## config.mk

```make
export PLATFORM = asap7
export DESIGN_NAME = spi_flash_boot_loader
export DESIGN_NICKNAME = d
export VERILOG_FILES = /design/src/rtl/spi_flash_boot_loader.sv
export SDC_FILE = /design/constraint.sdc
export NUM_CORES = 1
export LEC_CHECK = 0
export BUFFER_PORTS_ARGS = -buffer_cell BUFx2_ASAP7_75t_R
export CELL_PAD_IN_SITES_DETAIL_PLACEMENT = 1
export CELL_PAD_IN_SITES_GLOBAL_PLACEMENT = 2
export CORE_AREA = 1 1 13.1 13.3
export CORNER = WC
export CTS_CLUSTER_SIZE = 16
export DETAILED_ROUTE_END_ITERATION = 10
export DIE_AREA = 0 0 14.1 14.3
export GPL_TIMING_DRIVEN = 0
export MAX_ROUTING_LAYER = M5
export PLACE_DENSITY_LB_ADDON = 0.1
export SYNTH_ARGS = -nofsm -noshare
export SYNTH_HDL_FRONTEND = slang
export SYNTH_SLANG_ARGS = --single-unit
export TNS_END_PERCENT = 5
```

## constraint.sdc

```tcl
# times in ps, capacitances in fF
create_clock -name clk_i -period 540 [get_ports clk_i]
set_input_delay 54 -clock clk_i [delete_from_list [all_inputs] [get_ports clk_i]]
set_output_delay 54 -clock clk_i [all_outputs]
set_load 0.5 [all_outputs]
```

## src/rtl/spi_flash_boot_loader.sv

```systemverilog
// Boot copy engine: reads BOOT_WORDS words from SPI flash with READ (0x03) and
// writes them to SRAM, holding the CPU in reset until the copy has finished.
//
// state    | meaning
// IDLE     | waiting for start_i
// CS_SETUP | CS low, first MOSI bit driven, CLK_DIV setup clocks
// CMD      | shifting out the 0x03 opcode
// ADDR     | shifting out the 24-bit flash address
// DATA     | shifting in four bytes of the next word
// WRITE    | SRAM write request held until granted, SCK parked low
// CS_HOLD  | CLK_DIV hold clocks before CS is released
// DONE     | copy complete, CPU released; terminal
module spi_flash_boot_loader #(
  parameter int unsigned CLK_DIV    = 2,
  parameter logic [23:0] FLASH_BASE = 24'h000000,
  parameter int unsigned SRAM_BASE  = 0,
  parameter int unsigned BOOT_WORDS = 1024,
  parameter int unsigned ADDR_W     = 12
) (
  input  logic              clk_i,
  input  logic              rst_ni,
  input  logic              start_i,
  output logic              busy_o,
  output logic              done_o,
  output logic              cpu_rst_no,
  output logic              spi_sck_o,
  output logic              spi_cs_no,
  output logic              spi_mosi_o,
  input  logic              spi_miso_i,
  output logic              wp_no,
  output logic              hold_no,
  output logic              mem_req_o,
  output logic              mem_we_o,
  output logic [ADDR_W-1:0] mem_addr_o,
  output logic [31:0]       mem_wdata_o,
  output logic [3:0]        mem_be_o,
  input  logic              mem_gnt_i
);

  typedef enum logic [2:0] {
    IDLE, CS_SETUP, CMD, ADDR, DATA, WRITE, CS_HOLD, DONE
  } state_t;

  localparam int unsigned       DIV_W     = (CLK_DIV > 1) ? $clog2(CLK_DIV) : 1;
  localparam logic [DIV_W-1:0]  DIV_LOAD  = DIV_W'(CLK_DIV - 1);
  localparam logic [DIV_W-1:0]  DIV_ONE   = DIV_W'(1);
  localparam logic [31:0]       TX_INIT   = {8'h03, FLASH_BASE};
  localparam logic [ADDR_W:0]   WC_LAST   = (ADDR_W+1)'((BOOT_WORDS == 0) ? 0 : BOOT_WORDS - 1);
  localparam logic [ADDR_W:0]   WC_ONE    = (ADDR_W+1)'(1);
  localparam logic [ADDR_W-1:0] ADDR_BASE = ADDR_W'(SRAM_BASE);

  state_t            state, state_d;
  logic [DIV_W-1:0]  div_cnt;
  logic              sck, mosi;
  logic [30:0]       tx_sr;
  logic [7:0]        rx_sr;
  logic [31:0]       wdata;
  logic [4:0]        bit_cnt;
  logic [1:0]        byte_cnt;
  logic [ADDR_W:0]   word_count;
  logic              tick, sck_on, sck_rise, sck_fall, bit_last, word_last, div_run;

  always_comb begin
    tick      = (div_cnt == '0);
    sck_on    = (state == CMD) || (state == ADDR) || (state == DATA);
    div_run   = sck_on || (state == CS_SETUP) || (state == CS_HOLD);
    sck_rise  = sck_on && tick && !sck;
    sck_fall  = sck_on && tick && sck;
    word_last = (word_count == WC_LAST);
    bit_last  = (bit_cnt == 5'd7);
    if (state == ADDR) bit_last = (bit_cnt == 5'd23);

    state_d = state;
    case (state)
      IDLE: begin
        if (start_i) begin
          if (BOOT_WORDS == 0) state_d = DONE;
          else                 state_d = CS_SETUP;
        end
      end
      CS_SETUP: if (tick) state_d = CMD;
      CMD:      if (sck_fall && bit_last) state_d = ADDR;
      ADDR:     if (sck_fall && bit_last) state_d = DATA;
      DATA:     if (sck_fall && bit_last && (byte_cnt == 2'd3)) state_d = WRITE;
      WRITE: begin
        if (mem_gnt_i) begin
          if (word_last) state_d = CS_HOLD;
          else           state_d = DATA;
        end
      end
      CS_HOLD:  if (tick) state_d = DONE;
      default:  state_d = DONE;
    endcase
  end

  always_ff @(posedge clk_i or negedge rst_ni) begin
    if (!rst_ni) state <= IDLE;
    else         state <= state_d;
  end

  always_ff @(posedge clk_i or negedge rst_ni) begin
    if (!rst_ni) begin
      div_cnt    <= DIV_LOAD;
      sck        <= 1'b0;
      mosi       <= 1'b0;
      tx_sr      <= '0;
      rx_sr      <= '0;
      wdata      <= '0;
      bit_cnt    <= '0;
      byte_cnt   <= '0;
      word_count <= '0;
    end else begin
      // Divider restarts on every phase change so each phase begins with a full half-period.
      if (!div_run || tick || (state_d != state)) div_cnt <= DIV_LOAD;
      else                                        div_cnt <= div_cnt - DIV_ONE;

      case (state)
        IDLE: begin
          if (state_d == CS_SETUP) begin
            tx_sr      <= TX_INIT[30:0];
            mosi       <= TX_INIT[31];
            bit_cnt    <= '0;
            byte_cnt   <= '0;
            word_count <= '0;
          end
        end
        CMD, ADDR: begin
          if (tick) sck <= !sck;
          if (sck_fall) begin
            mosi    <= tx_sr[30];
            tx_sr   <= {tx_sr[29:0], 1'b0};
            bit_cnt <= bit_last ? '0 : bit_cnt + 5'd1;
          end
        end
        DATA: begin
          mosi <= 1'b0;
          if (tick) sck <= !sck;
          if (sck_rise) rx_sr <= {rx_sr[6:0], spi_miso_i};
          if (sck_fall) begin
            bit_cnt <= bit_last ? '0 : bit_cnt + 5'd1;
            if (bit_last) begin
              byte_cnt <= byte_cnt + 2'd1;
              wdata    <= {rx_sr, wdata[31:8]};
            end
          end
        end
        WRITE: begin
          if (mem_gnt_i) word_count <= word_count + WC_ONE;
        end
        default: sck <= 1'b0;
      endcase
    end
  end

  assign busy_o      = (state != IDLE) && (state != DONE);
  assign done_o      = (state == DONE);
  assign cpu_rst_no  = done_o;
  assign spi_cs_no   = !busy_o;
  assign spi_sck_o   = sck;
  assign spi_mosi_o  = mosi;
  assign wp_no       = 1'b1;
  assign hold_no     = 1'b1;
  assign mem_req_o   = (state == WRITE);
  assign mem_we_o    = mem_req_o;
  assign mem_addr_o  = ADDR_BASE + word_count[ADDR_W-1:0];
  assign mem_wdata_o = wdata;
  assign mem_be_o    = 4'hF;

endmodule

```

==> results.sh, run 1 <==
export IMPL_finClkSkew_ps=6.02
export IMPL_rr_startpoint="word_count[6]"
export IMPL_power_density_mw_per_mm2=4440
export IMPL_fin_crit_sh_pct=88.5
export IMPL_switching_power_uw=116
export IMPL_wl_um=1090
export IMPL_hold_start="start_i"
export IMPL_drive_gt1_share_pct=33.6
export IMPL_setup_viol=0
export IMPL_grt_overflow_total=0
export IMPL_first_pass_iters=4
export IMPL_maxCapViolations=0
export IMPL_crit_path_max_incr_delay_ps=128
export IMPL_cts_root_buf="BUFx4"
export IMPL_crit_type="flip-flop to flip-flop"
export IMPL_cts_clk_slew_worst_paths_ps=34
export IMPL_combPwrFrac_pct=36.0
export IMPL_period_needed_ps=478
export IMPL_netlist_instances=387
export IMPL_place_detailed_hpwl_um=843
export IMPL_regArea_um2=27.7
export IMPL_final_util_pct=46.6
export IMPL_vias_per_cell=5.99
export IMPL_intPower_uw=185
export IMPL_final_nets=544
export IMPL_whs_ps=13.3
export IMPL_finalMaxSlewViolations=0
export IMPL_area_growth_pct=22.9
export IMPL_cp_required_ps=602
export IMPL_r2r_setup_slack_ps=62
export IMPL_max_freq_ghz=2.09
export IMPL_worst_setup_path_start_kind="flip-flop"
export IMPL_min_path_type="input pin to flip-flop"
export IMPL_synth_top_flop_cell="DFFASRHQNx1"
export IMPL_rsz0062_at_grt="false"
export IMPL_ant_nets=0
export IMPL_max_slew_margin_pct=42.8
export IMPL_crit_path_top_delay_cell="DFFASRHQNx1"
export IMPL_row_count=45
export IMPL_cp_startpoint="word_count[6]"
export IMPL_grt_pass1_wl_um=1800
export IMPL_hold_viol_final=0
export IMPL_crit_chain="OR4x1 > OR4x1 > OR5x1 > XOR2x2 > AND2x2"
export IMPL_cpLargestDelayFamily="simple AND/OR/NAND/NOR gates"
export IMPL_start_util_pct=37.9
export IMPL_ys_warnings_count=1
export IMPL_ir_drop_uv=1800
export IMPL_gp_congestion=0.540
export IMPL_postCtsSetupRepairBufs=0
export IMPL_fin_setup_tns_ps=0
export IMPL_coreArea_um2=146
export IMPL_cp_arrival_ps=540
export IMPL_crit_fanout=6
export IMPL_vias=3784
export IMPL_track_usage_pct=9.04
export IMPL_die_y_um=14.3
export IMPL_io_pins=63
export IMPL_fin_ws_ps=62.3
export IMPL_synthArstFlopShare_pct=100
export IMPL_sequentialPowerShare_pct=37.5
export IMPL_postSynthAreaPerCell_um2=0.143
export IMPL_die_area_um2=202
export IMPL_dieWidth_um=14.1
export IMPL_drc=0
export IMPL_synth_ff_latch_count=73
export IMPL_clkSinkCount=73
export IMPL_grt_pass1_vias=3717
export IMPL_clockBufferDepth=2
export IMPL_seq_area_frac_synth_pct=49.9
export IMPL_multiInputGateArea_um2=22.0
export IMPL_portBuffers=56
export IMPL_num_antenna_cells=0
export IMPL_tightest_slew_ps=183
export IMPL_drtIter0Drc=87
export IMPL_place_ws_ps=61.9
export IMPL_critPathBufInv=0
export IMPL_reg2reg_depth=5
export IMPL_cts_made_buffers=9
export IMPL_final_fill_count=1008
export IMPL_cellLeakagePower_uw=0.811
export IMPL_min_path_cells=3
export IMPL_clkPwrFrac_pct=26.5
export IMPL_ys_types=34
export IMPL_cp_depth=5
export IMPL_cp_common_cell="OR4x1"
export IMPL_cts_tree="done"
export IMPL_p_sw_share_pct=38.5
export IMPL_end_kind="flip-flop"
export IMPL_outcome="finished clean"
export IMPL_netlist_area_um2=55.5
export IMPL_wire_per_inst_um=1.72
export IMPL_htree_levels=3
export IMPL_grt_max_degree=28
export IMPL_clk_latency_ps=91
## final timing paths
path	endpoint
max in group asynchronous	rx_sr[1]
setup reg to reg	word_count[12]
hold reg to reg	tx_sr[27]
setup / recovery	word_count[12]
hold / removal	word_count[7]
min in group asynchronous	div_cnt
## worst register-to-register path: cells and delay by family, from the launching register on
kind	cells	stage delay, ps
DFF	1	128
xor gates and xnor gates	1	55
and+or+nand+nor	4	265
## kinds of logic (layout without fill, tap and decap cells)
group	after synthesis	count (layout)	share of synthesized area [%]
simple gates	118	118	20.0
compound gates	91	91	18.5
other cells	1	79	0.0789
xor+xnor	4	4	1.21
flops	73	73	49.9
buf+inv	100	177	10.4
## layout make-up
type / instances / area share (%)
Sequential cell: 73 / 40.6
Multi-Input combinational cell: 213 / 32.3
Timing Repair Buffer: 63 / 7.40
Tie cell: 79 / 5.07
Buffer: 37 / 4.34
Inverter: 63 / 4.09
Tap cell: 90 / 3.85
Clock buffer: 12 / 2.12
Clock inverter: 2 / 0.235
## power groups by stage
stage	registers, uW	logic [uW]	clock network [uW]
6_report	113	109	80.4
5_1_grt	115	116	86.1
4_1_cts	114	110	82.5
3_5_place_dp	116	109	0
3_3_place_gp	115	107	0
2_1_floorplan	114	86.9	0
## cells in the final DEF, fill, tap and decap left out, types with 2 or more instances in the layout
cell / instances
BUFx2: 87
DFFASRHQNx1: 73
XNOR2x1: 2
AND4x1: 3
INVx1: 61
AO21x1: 12
OR4x1: 11
AND2x2: 25
AOI21x1: 18
TIEHIx1: 79
BUFx3: 9
NAND2x1: 34
BUFx4: 9
NOR2x1: 4
OR5x1: 3
AND3x1: 12
OAI21x1: 15
BUFx6f: 2
OR2x2: 2
BUFx8: 3
OR3x1: 18
INVx2: 2
AND5x1: 2
AO22x1: 4
AOI22x1: 5
OA21x2: 30
AO32x1: 3
OA211x2: 2
## layer usage
| layer | share of wire [%] | track usage [%] | up-vias | routed length, um |
|---|---|---|---|---|
| M1 | - | - | 1470 | - |
| M2 | 43 | 16.2 | 2145 | 463 |
| M3 | 48 | 13.2 | 126 | 526 |
| M4 | 5.3 | 2.12 | 43 | 58 |
| M5 | 3.4 | 2.63 | 0 | 37 |
| M6 | 0 | - | 0 | 0 |
| M7 | 0 | - | - | 0 |
## cells in the mapped netlist, drive strengths merged, types with 4 or more instances
cell type | number | area (um^2)
OA21 | 30 | 3.06
OAI21 | 15 | 1.75
NOR2 | 4 | 0.350
AND2 | 26 | 2.33
AND3 | 12 | 1.05
DFFASRHQN | 73 | 27.7
INV | 63 | 2.78
OR3 | 18 | 1.57
AO21 | 12 | 1.05
NAND2 | 35 | 3.12
AO22 | 4 | 0.525
OR4 | 11 | 1.12
BUF | 37 | 2.96
AOI21 | 18 | 2.10
AOI22 | 5 | 0.729
## registers in the layout (all words and copies together), names as in the netlist
register     flops
spi_mosi_o       1
word_count      13
state            3
rx_sr            8
tx_sr            7
bit_cnt          5
byte_cnt         2
mem_wdata_o     32
spi_sck_o        1
div_cnt          1
## through the flow
step,instances,cell area (um^2),total power [uW]
3_3_place_gp,611,65.6,222
5_1_grt,632,68.1,317
4_1_cts,632,68.1,306
3_5_place_dp,613,66.2,225
6_report,632,68.1,303
2_1_floorplan,465,58.9,200
## what timing repair did
action | CTS | global route
hold buffers | 5 | 0
hold endpoints to repair | 29 | 0
gates resized for setup | 0 | 0
No activity file was read; power rests on OpenSTA's default activity.
==> run 2, diff against run 1 <==
--- a/config.mk
+++ b/config.mk
@@ -8,14 +8,15 @@
 export BUFFER_PORTS_ARGS = -buffer_cell BUFx2_ASAP7_75t_R
 export CELL_PAD_IN_SITES_DETAIL_PLACEMENT = 1
 export CELL_PAD_IN_SITES_GLOBAL_PLACEMENT = 2
-export CORE_AREA = 1 1 13.1 13.3
+export CORE_AREA = 1 1 12.6 12.8
 export CORNER = WC
 export CTS_CLUSTER_SIZE = 16
 export DETAILED_ROUTE_END_ITERATION = 10
-export DIE_AREA = 0 0 14.1 14.3
+export DIE_AREA = 0 0 13.6 13.8
 export GPL_TIMING_DRIVEN = 0
 export MAX_ROUTING_LAYER = M5
 export PLACE_DENSITY_LB_ADDON = 0.1
+export RECOVER_POWER = 50
 export SYNTH_ARGS = -nofsm -noshare
 export SYNTH_HDL_FRONTEND = slang
 export SYNTH_SLANG_ARGS = --single-unit
==> constraint.sdc (replaced) <==
# times in ps, capacitances in fF
create_clock -name clk_i -period 550 [get_ports clk_i]
set_input_delay 55 -clock clk_i [delete_from_list [all_inputs] [get_ports clk_i]]
set_output_delay 55 -clock clk_i [all_outputs]
set_load 0.5 [all_outputs]
==> results.sh, run 2 (synthesis results as in run 1) <==
export IMPL_outcome="finished clean"
export IMPL_layoutNonFillerInstCount=629
export IMPL_switching_power_uw=118
export IMPL_cts_root_buf="BUFx4"
export IMPL_io_pins=63
export IMPL_drc=0
export IMPL_placedCellCount=609
export IMPL_first_pass_iters=4
export IMPL_wire_per_inst_um=1.78
export IMPL_start_util_pct=41.3
export IMPL_max_freq_ghz=2.04
export IMPL_fin_crit_sh_pct=89.3
export IMPL_hold_viol_final=0
export IMPL_p_sw_share_pct=39.6
export IMPL_num_antenna_cells=0
export IMPL_maxCapViolations=0
export IMPL_grt_max_degree=30
export IMPL_crit_type="flip-flop to output pin"
export IMPL_layout_commonest_cell="BUFx2"
export IMPL_critPathCapture="spi_cs_no"
export IMPL_finClkSkew_ps=6.78
export IMPL_fin_setup_tns_ps=0
export IMPL_rsz0062_at_grt="false"
export IMPL_worst_setup_path_start_kind="flip-flop"
export IMPL_vias_per_cell=6.11
export IMPL_cts_made_buffers=9
export IMPL_grt_pass1_wl_um=1830
export IMPL_cts_clk_slew_worst_paths_ps=35
export IMPL_clkSinkCount=73
export IMPL_cp_startpoint="state[2]"
export IMPL_hold_start="start_i"
export IMPL_wl_um=1120
export IMPL_postCtsSetupRepairBufs=0
export IMPL_setup_viol=0
export IMPL_reg2reg_depth=7
export IMPL_period_needed_ps=491
export IMPL_cellLeakagePower_uw=0.799
export IMPL_ant_nets=0
export IMPL_intPower_uw=179
export IMPL_row_count=43
export IMPL_min_path_type="input pin to flip-flop"
export IMPL_rr_startpoint="state[2]"
export IMPL_final_util_pct=50.4
export IMPL_coreArea_um2=134
export IMPL_tightest_slew_ps=204
export IMPL_area_growth_pct=21.8
export IMPL_cp_arrival_ps=436
export IMPL_r2r_setup_slack_ps=61
export IMPL_max_slew_margin_pct=36.3
export IMPL_dieWidth_um=13.6
export IMPL_finalMaxSlewViolations=0
export IMPL_final_nets=543
export IMPL_place_detailed_hpwl_um=845
export IMPL_clkPwrFrac_pct=27.1
export IMPL_mostFrequentLayoutCells="BUFx2 (90), TIEHIx1 (79), DFFASRHQNx1 (73), INVx1 (61), NAND2x1 (34)"
export IMPL_crit_fanout=10
export IMPL_grt_overflow_total=0
export IMPL_design_area_um2=67.6
export IMPL_die_y_um=13.8
export IMPL_grt_pass1_vias=3747
export IMPL_track_usage_pct=9.98
export IMPL_min_path_cells=3
export IMPL_sequentialPowerShare_pct=37.4
export IMPL_cp_required_ps=495
export IMPL_dpl_cell_area_um2=66.1
export IMPL_power_density_mw_per_mm2=4410
export IMPL_worstReg2RegEnd="word_count[8]"
export IMPL_clk_latency_ps=93
export IMPL_combPwrFrac_pct=35.5
export IMPL_htree_levels=3
export IMPL_cts_tree="done"
export IMPL_largest_reg_flops=32
export IMPL_vias=3841
export IMPL_portBuffers=56
export IMPL_drive_gt1_share_pct=33.7
export IMPL_end_kind="output pin"
export IMPL_gp_congestion=0.548
export IMPL_drtIter0Drc=85
export IMPL_ir_drop_uv=1740
export IMPL_clockBufferDepth=2
export IMPL_die_area_um2=188
==> run 2: changes by cell type in the layout (fill, tap and decap cells not counted), sizes merged <==
cell	previous run	this run
INV	65	67
BUF	112	111
==> run 2: repair_timing <==
item	in CTS	in global routing
gates resized for setup	0	0
hold buffers	4	0
endpoints found under the hold margin	24	0
==> run 2: power groups by stage <==
stage | Sequential [uW] | Clock, uW | Combinational, uW
final | 111 | 80.9 | 106
after global routing | 113 | 86.2 | 112
after CTS | 111 | 82.1 | 108
after detailed placement | 114 | 0 | 107
after global placement | 114 | 0 | 105
after floorplan | 111 | 0 | 85.3
==> run 2: per-layer routing <==
layer | vias to the layer above | global-route usage, % | wire length, um
M4 | 33 | 2.57 | 76
M1 | 1469 | - | -
M3 | 148 | 15.2 | 564
M6 | 0 | - | 0
M2 | 2191 | 17.4 | 447
M7 | - | - | 0
M5 | 0 | 2.46 | 31
==> run 2: cell type report <==
type / count / area [um^2]
fillers: 933 / 66.6
flip-flops and latches: 73 / 27.7
multi-input cells: 213 / 22.0
repair buffers: 62 / 4.55
tie cells: 79 / 3.46
plain buffers: 37 / 2.95
inverters: 63 / 2.78
well taps: 86 / 2.51
clock buffers: 12 / 1.34
clock inverters: 4 / 0.321
==> run 2: stage by stage <==
step | power [uW] | hold slack, ps | worst slack [ps]
CTS | 301 | 5.50 | 67.9
global route | 312 | 6.46 | 38.7
finish | 298 | 12.9 | 59.1
global placement | 218 | 80.0 | 77.2
detailed placement | 221 | 79.1 | 72.9
floorplan | 197 | 12.2 | 101
==> run 2: critical path, cell delays in order, from the launching register on <==
cell and delay (ps):
DFFASRHQNx1 112, BUFx2 68, AND3x1 80, NOR2x1 37
INVx1 18, BUFx2 27
==> run 2: worst min-delay path by stage <==
| stage | end | slack [ps] |
|---|---|---|
| after CTS | mem_wdata_o[3] | 5 |
| final | word_count[7] | 13 |
| after global placement | tx_sr[28] | 80 |
| after global routing | rx_sr[0] | 6 |
| after floorplan | div_cnt | 12 |
| after detailed placement | mem_wdata_o[2] | 79 |
==> run 3, diff against run 2 <==
--- a/config.mk
+++ b/config.mk
@@ -6,13 +6,11 @@
 export NUM_CORES = 1
 export LEC_CHECK = 0
 export BUFFER_PORTS_ARGS = -buffer_cell BUFx2_ASAP7_75t_R
-export CELL_PAD_IN_SITES_DETAIL_PLACEMENT = 1
-export CELL_PAD_IN_SITES_GLOBAL_PLACEMENT = 2
-export CORE_AREA = 1 1 12.6 12.8
+export CORE_AREA = 1 1 11.7 11.9
 export CORNER = WC
 export CTS_CLUSTER_SIZE = 16
 export DETAILED_ROUTE_END_ITERATION = 10
-export DIE_AREA = 0 0 13.6 13.8
+export DIE_AREA = 0 0 12.7 12.9
 export GPL_TIMING_DRIVEN = 0
 export MAX_ROUTING_LAYER = M5
 export PLACE_DENSITY_LB_ADDON = 0.1
==> constraint.sdc (replaced) <==
# times in ps, capacitances in fF
create_clock -name clk_i -period 500 [get_ports clk_i]
set_input_delay 50 -clock clk_i [delete_from_list [all_inputs] [get_ports clk_i]]
set_output_delay 50 -clock clk_i [all_outputs]
set_load 0.5 [all_outputs]
==> results.sh, run 3 (synthesis results as in run 1) <==
export IMPL_final_nets=544
export IMPL_min_path_cells=3
export IMPL_ir_drop_uv=2150
export IMPL_cts_tree="done"
export IMPL_maxCapViolations=0
export IMPL_grt_max_degree=26
export IMPL_outcome="finished clean"
export IMPL_worstReg2RegEnd="word_count[12]"
export IMPL_start_util_pct=48.3
export IMPL_crit_type="flip-flop to flip-flop"
export IMPL_crit_fanout=6
export IMPL_whs_ps=8.49
export IMPL_tightest_slew_ps=168
export IMPL_die_area_um2=164
export IMPL_die_y_um=12.9
export IMPL_hold_start="start_i"
export IMPL_io_pins=63
export IMPL_p_total_uw=329
export IMPL_period_needed_ps=475
export IMPL_wl_um=990
export IMPL_htree_levels=3
export IMPL_power_density_mw_per_mm2=4870
export IMPL_final_util_pct=58.8
export IMPL_min_to="word_count[7]"
export IMPL_grt_pass1_wl_um=1660
export IMPL_rsz0062_at_grt="false"
export IMPL_max_freq_ghz=2.10
export IMPL_dieWidth_um=12.7
export IMPL_finClkSkew_ps=6.22
export IMPL_setup_viol=0
export IMPL_largest_reg_flops=32
export IMPL_crit_chain="OR4x1 > OR4x1 > OR5x1 > XOR2x2 > AND2x2"
export IMPL_mostFrequentLayoutCells="BUFx2 (90), TIEHIx1 (79), DFFASRHQNx1 (73), INVx1 (61), NAND2x1 (34)"
export IMPL_end_kind="flip-flop"
export IMPL_clkSinkCount=73
export IMPL_postCtsSetupRepairBufs=0
export IMPL_vias_per_cell=6.13
export IMPL_reg2reg_depth=5
export IMPL_r2r_setup_slack_ps=25
export IMPL_max_slew_margin_pct=47.5
export IMPL_crit_path_max_incr_delay_ps=126
export IMPL_drtIter0Drc=67
export IMPL_rr_startpoint="word_count[6]"
export IMPL_drc=0
export IMPL_clockBufferDepth=2
export IMPL_wire_per_inst_um=1.59
export IMPL_cts_made_buffers=9
export IMPL_cp_required_ps=565
export IMPL_hold_viol_final=0
export IMPL_place_detailed_hpwl_um=752
export IMPL_cts_root_buf="BUFx4"
export IMPL_grt_overflow_total=0
export IMPL_row_count=40
export IMPL_gp_congestion=0.550
export IMPL_finalMaxSlewViolations=0
export IMPL_cp_arrival_ps=540
export IMPL_crit_path_top_delay_cell="DFFASRHQNx1"
export IMPL_fin_setup_tns_ps=0
export IMPL_drive_gt1_share_pct=33.8
export IMPL_ant_nets=0
export IMPL_area_growth_pct=21.8
export IMPL_min_path_type="input pin to flip-flop"
export IMPL_coreArea_um2=115
export IMPL_num_antenna_cells=0
export IMPL_clk_latency_ps=92
export IMPL_layout_commonest_cell="BUFx2"
export IMPL_fin_crit_sh_pct=95.0
export IMPL_cp_common_cell="OR4x1"
export IMPL_worst_setup_path_start_kind="flip-flop"
export IMPL_track_usage_pct=9.91
export IMPL_vias=3826
export IMPL_cts_clk_slew_worst_paths_ps=37
export IMPL_cellLeakagePower_uw=0.803
export IMPL_first_pass_iters=4
export IMPL_portBuffers=56
export IMPL_grt_pass1_vias=3647
[run 3: metal layers]
metal | vias up | wire, um | track usage [%] | part of all wire (%)
M6 | 0 | 0 | - | 0
M2 | 2137 | 381 | 16.5 | 38
M1 | 1471 | - | - | -
M7 | - | 0 | - | 0
M3 | 178 | 508 | 15.8 | 51
M4 | 40 | 67 | 1.92 | 6.8
M5 | 0 | 33 | 2.93 | 3.3
[run 3: what timing repair did]
| item | CTS | global route |
|---|---|---|
| endpoints found under the setup margin | 0 | 0 |
| gates resized for setup | 0 | 0 |
| hold buffers | 4 | 0 |
| hold endpoints to repair | 13 | 0 |
[run 3: critical path: cells and delay by family, from the launching register on]
kind	cells	cell delay [ps]
flip-flops	1	126
AND/OR/NAND/NOR	4	265
XOR/XNOR	1	56
[run 3: layout make-up]
class / instances / area (um^2)
sequential: 73 / 27.7
tie: 79 / 3.46
tap: 80 / 2.33
fill: 660 / 47.3
multi-input combinational: 213 / 22.0
buffer: 37 / 2.96
clock inverter: 5 / 0.452
inverter: 63 / 2.78
clock buffer: 11 / 1.30
timing repair buffer: 63 / 4.59
[run 3: worst max-delay path by stage]
stage                       start             end  cells after the start
global route             state[2]   word_count[8]                      7
floorplan           word_count[0]  word_count[12]                      5
global placement    word_count[0]  word_count[12]                      5
finish              word_count[6]  word_count[12]                      5
CTS                 word_count[6]  word_count[12]                      5
detailed placement  word_count[0]  word_count[12]                      5
[run 3: where the power goes]
group / internal, uW / switching (uW)
Sequential: 106 / 16.0
Clock: 41.4 / 50.1
Combinational: 50.7 / 63.7
[run 3: through the flow]
| step | worst slack, ps | cell area (um^2) | std cells |
|---|---|---|---|
| 2_1_floorplan | 51.0 | 58.9 | 465 |
| 3_3_place_gp | 30.6 | 65.3 | 601 |
| 3_5_place_dp | 30.1 | 66.1 | 604 |
| 4_1_cts | 25.5 | 68.2 | 624 |
| 5_1_grt | 12.3 | 67.5 | 624 |
| 6_report | 24.9 | 67.5 | 624 |
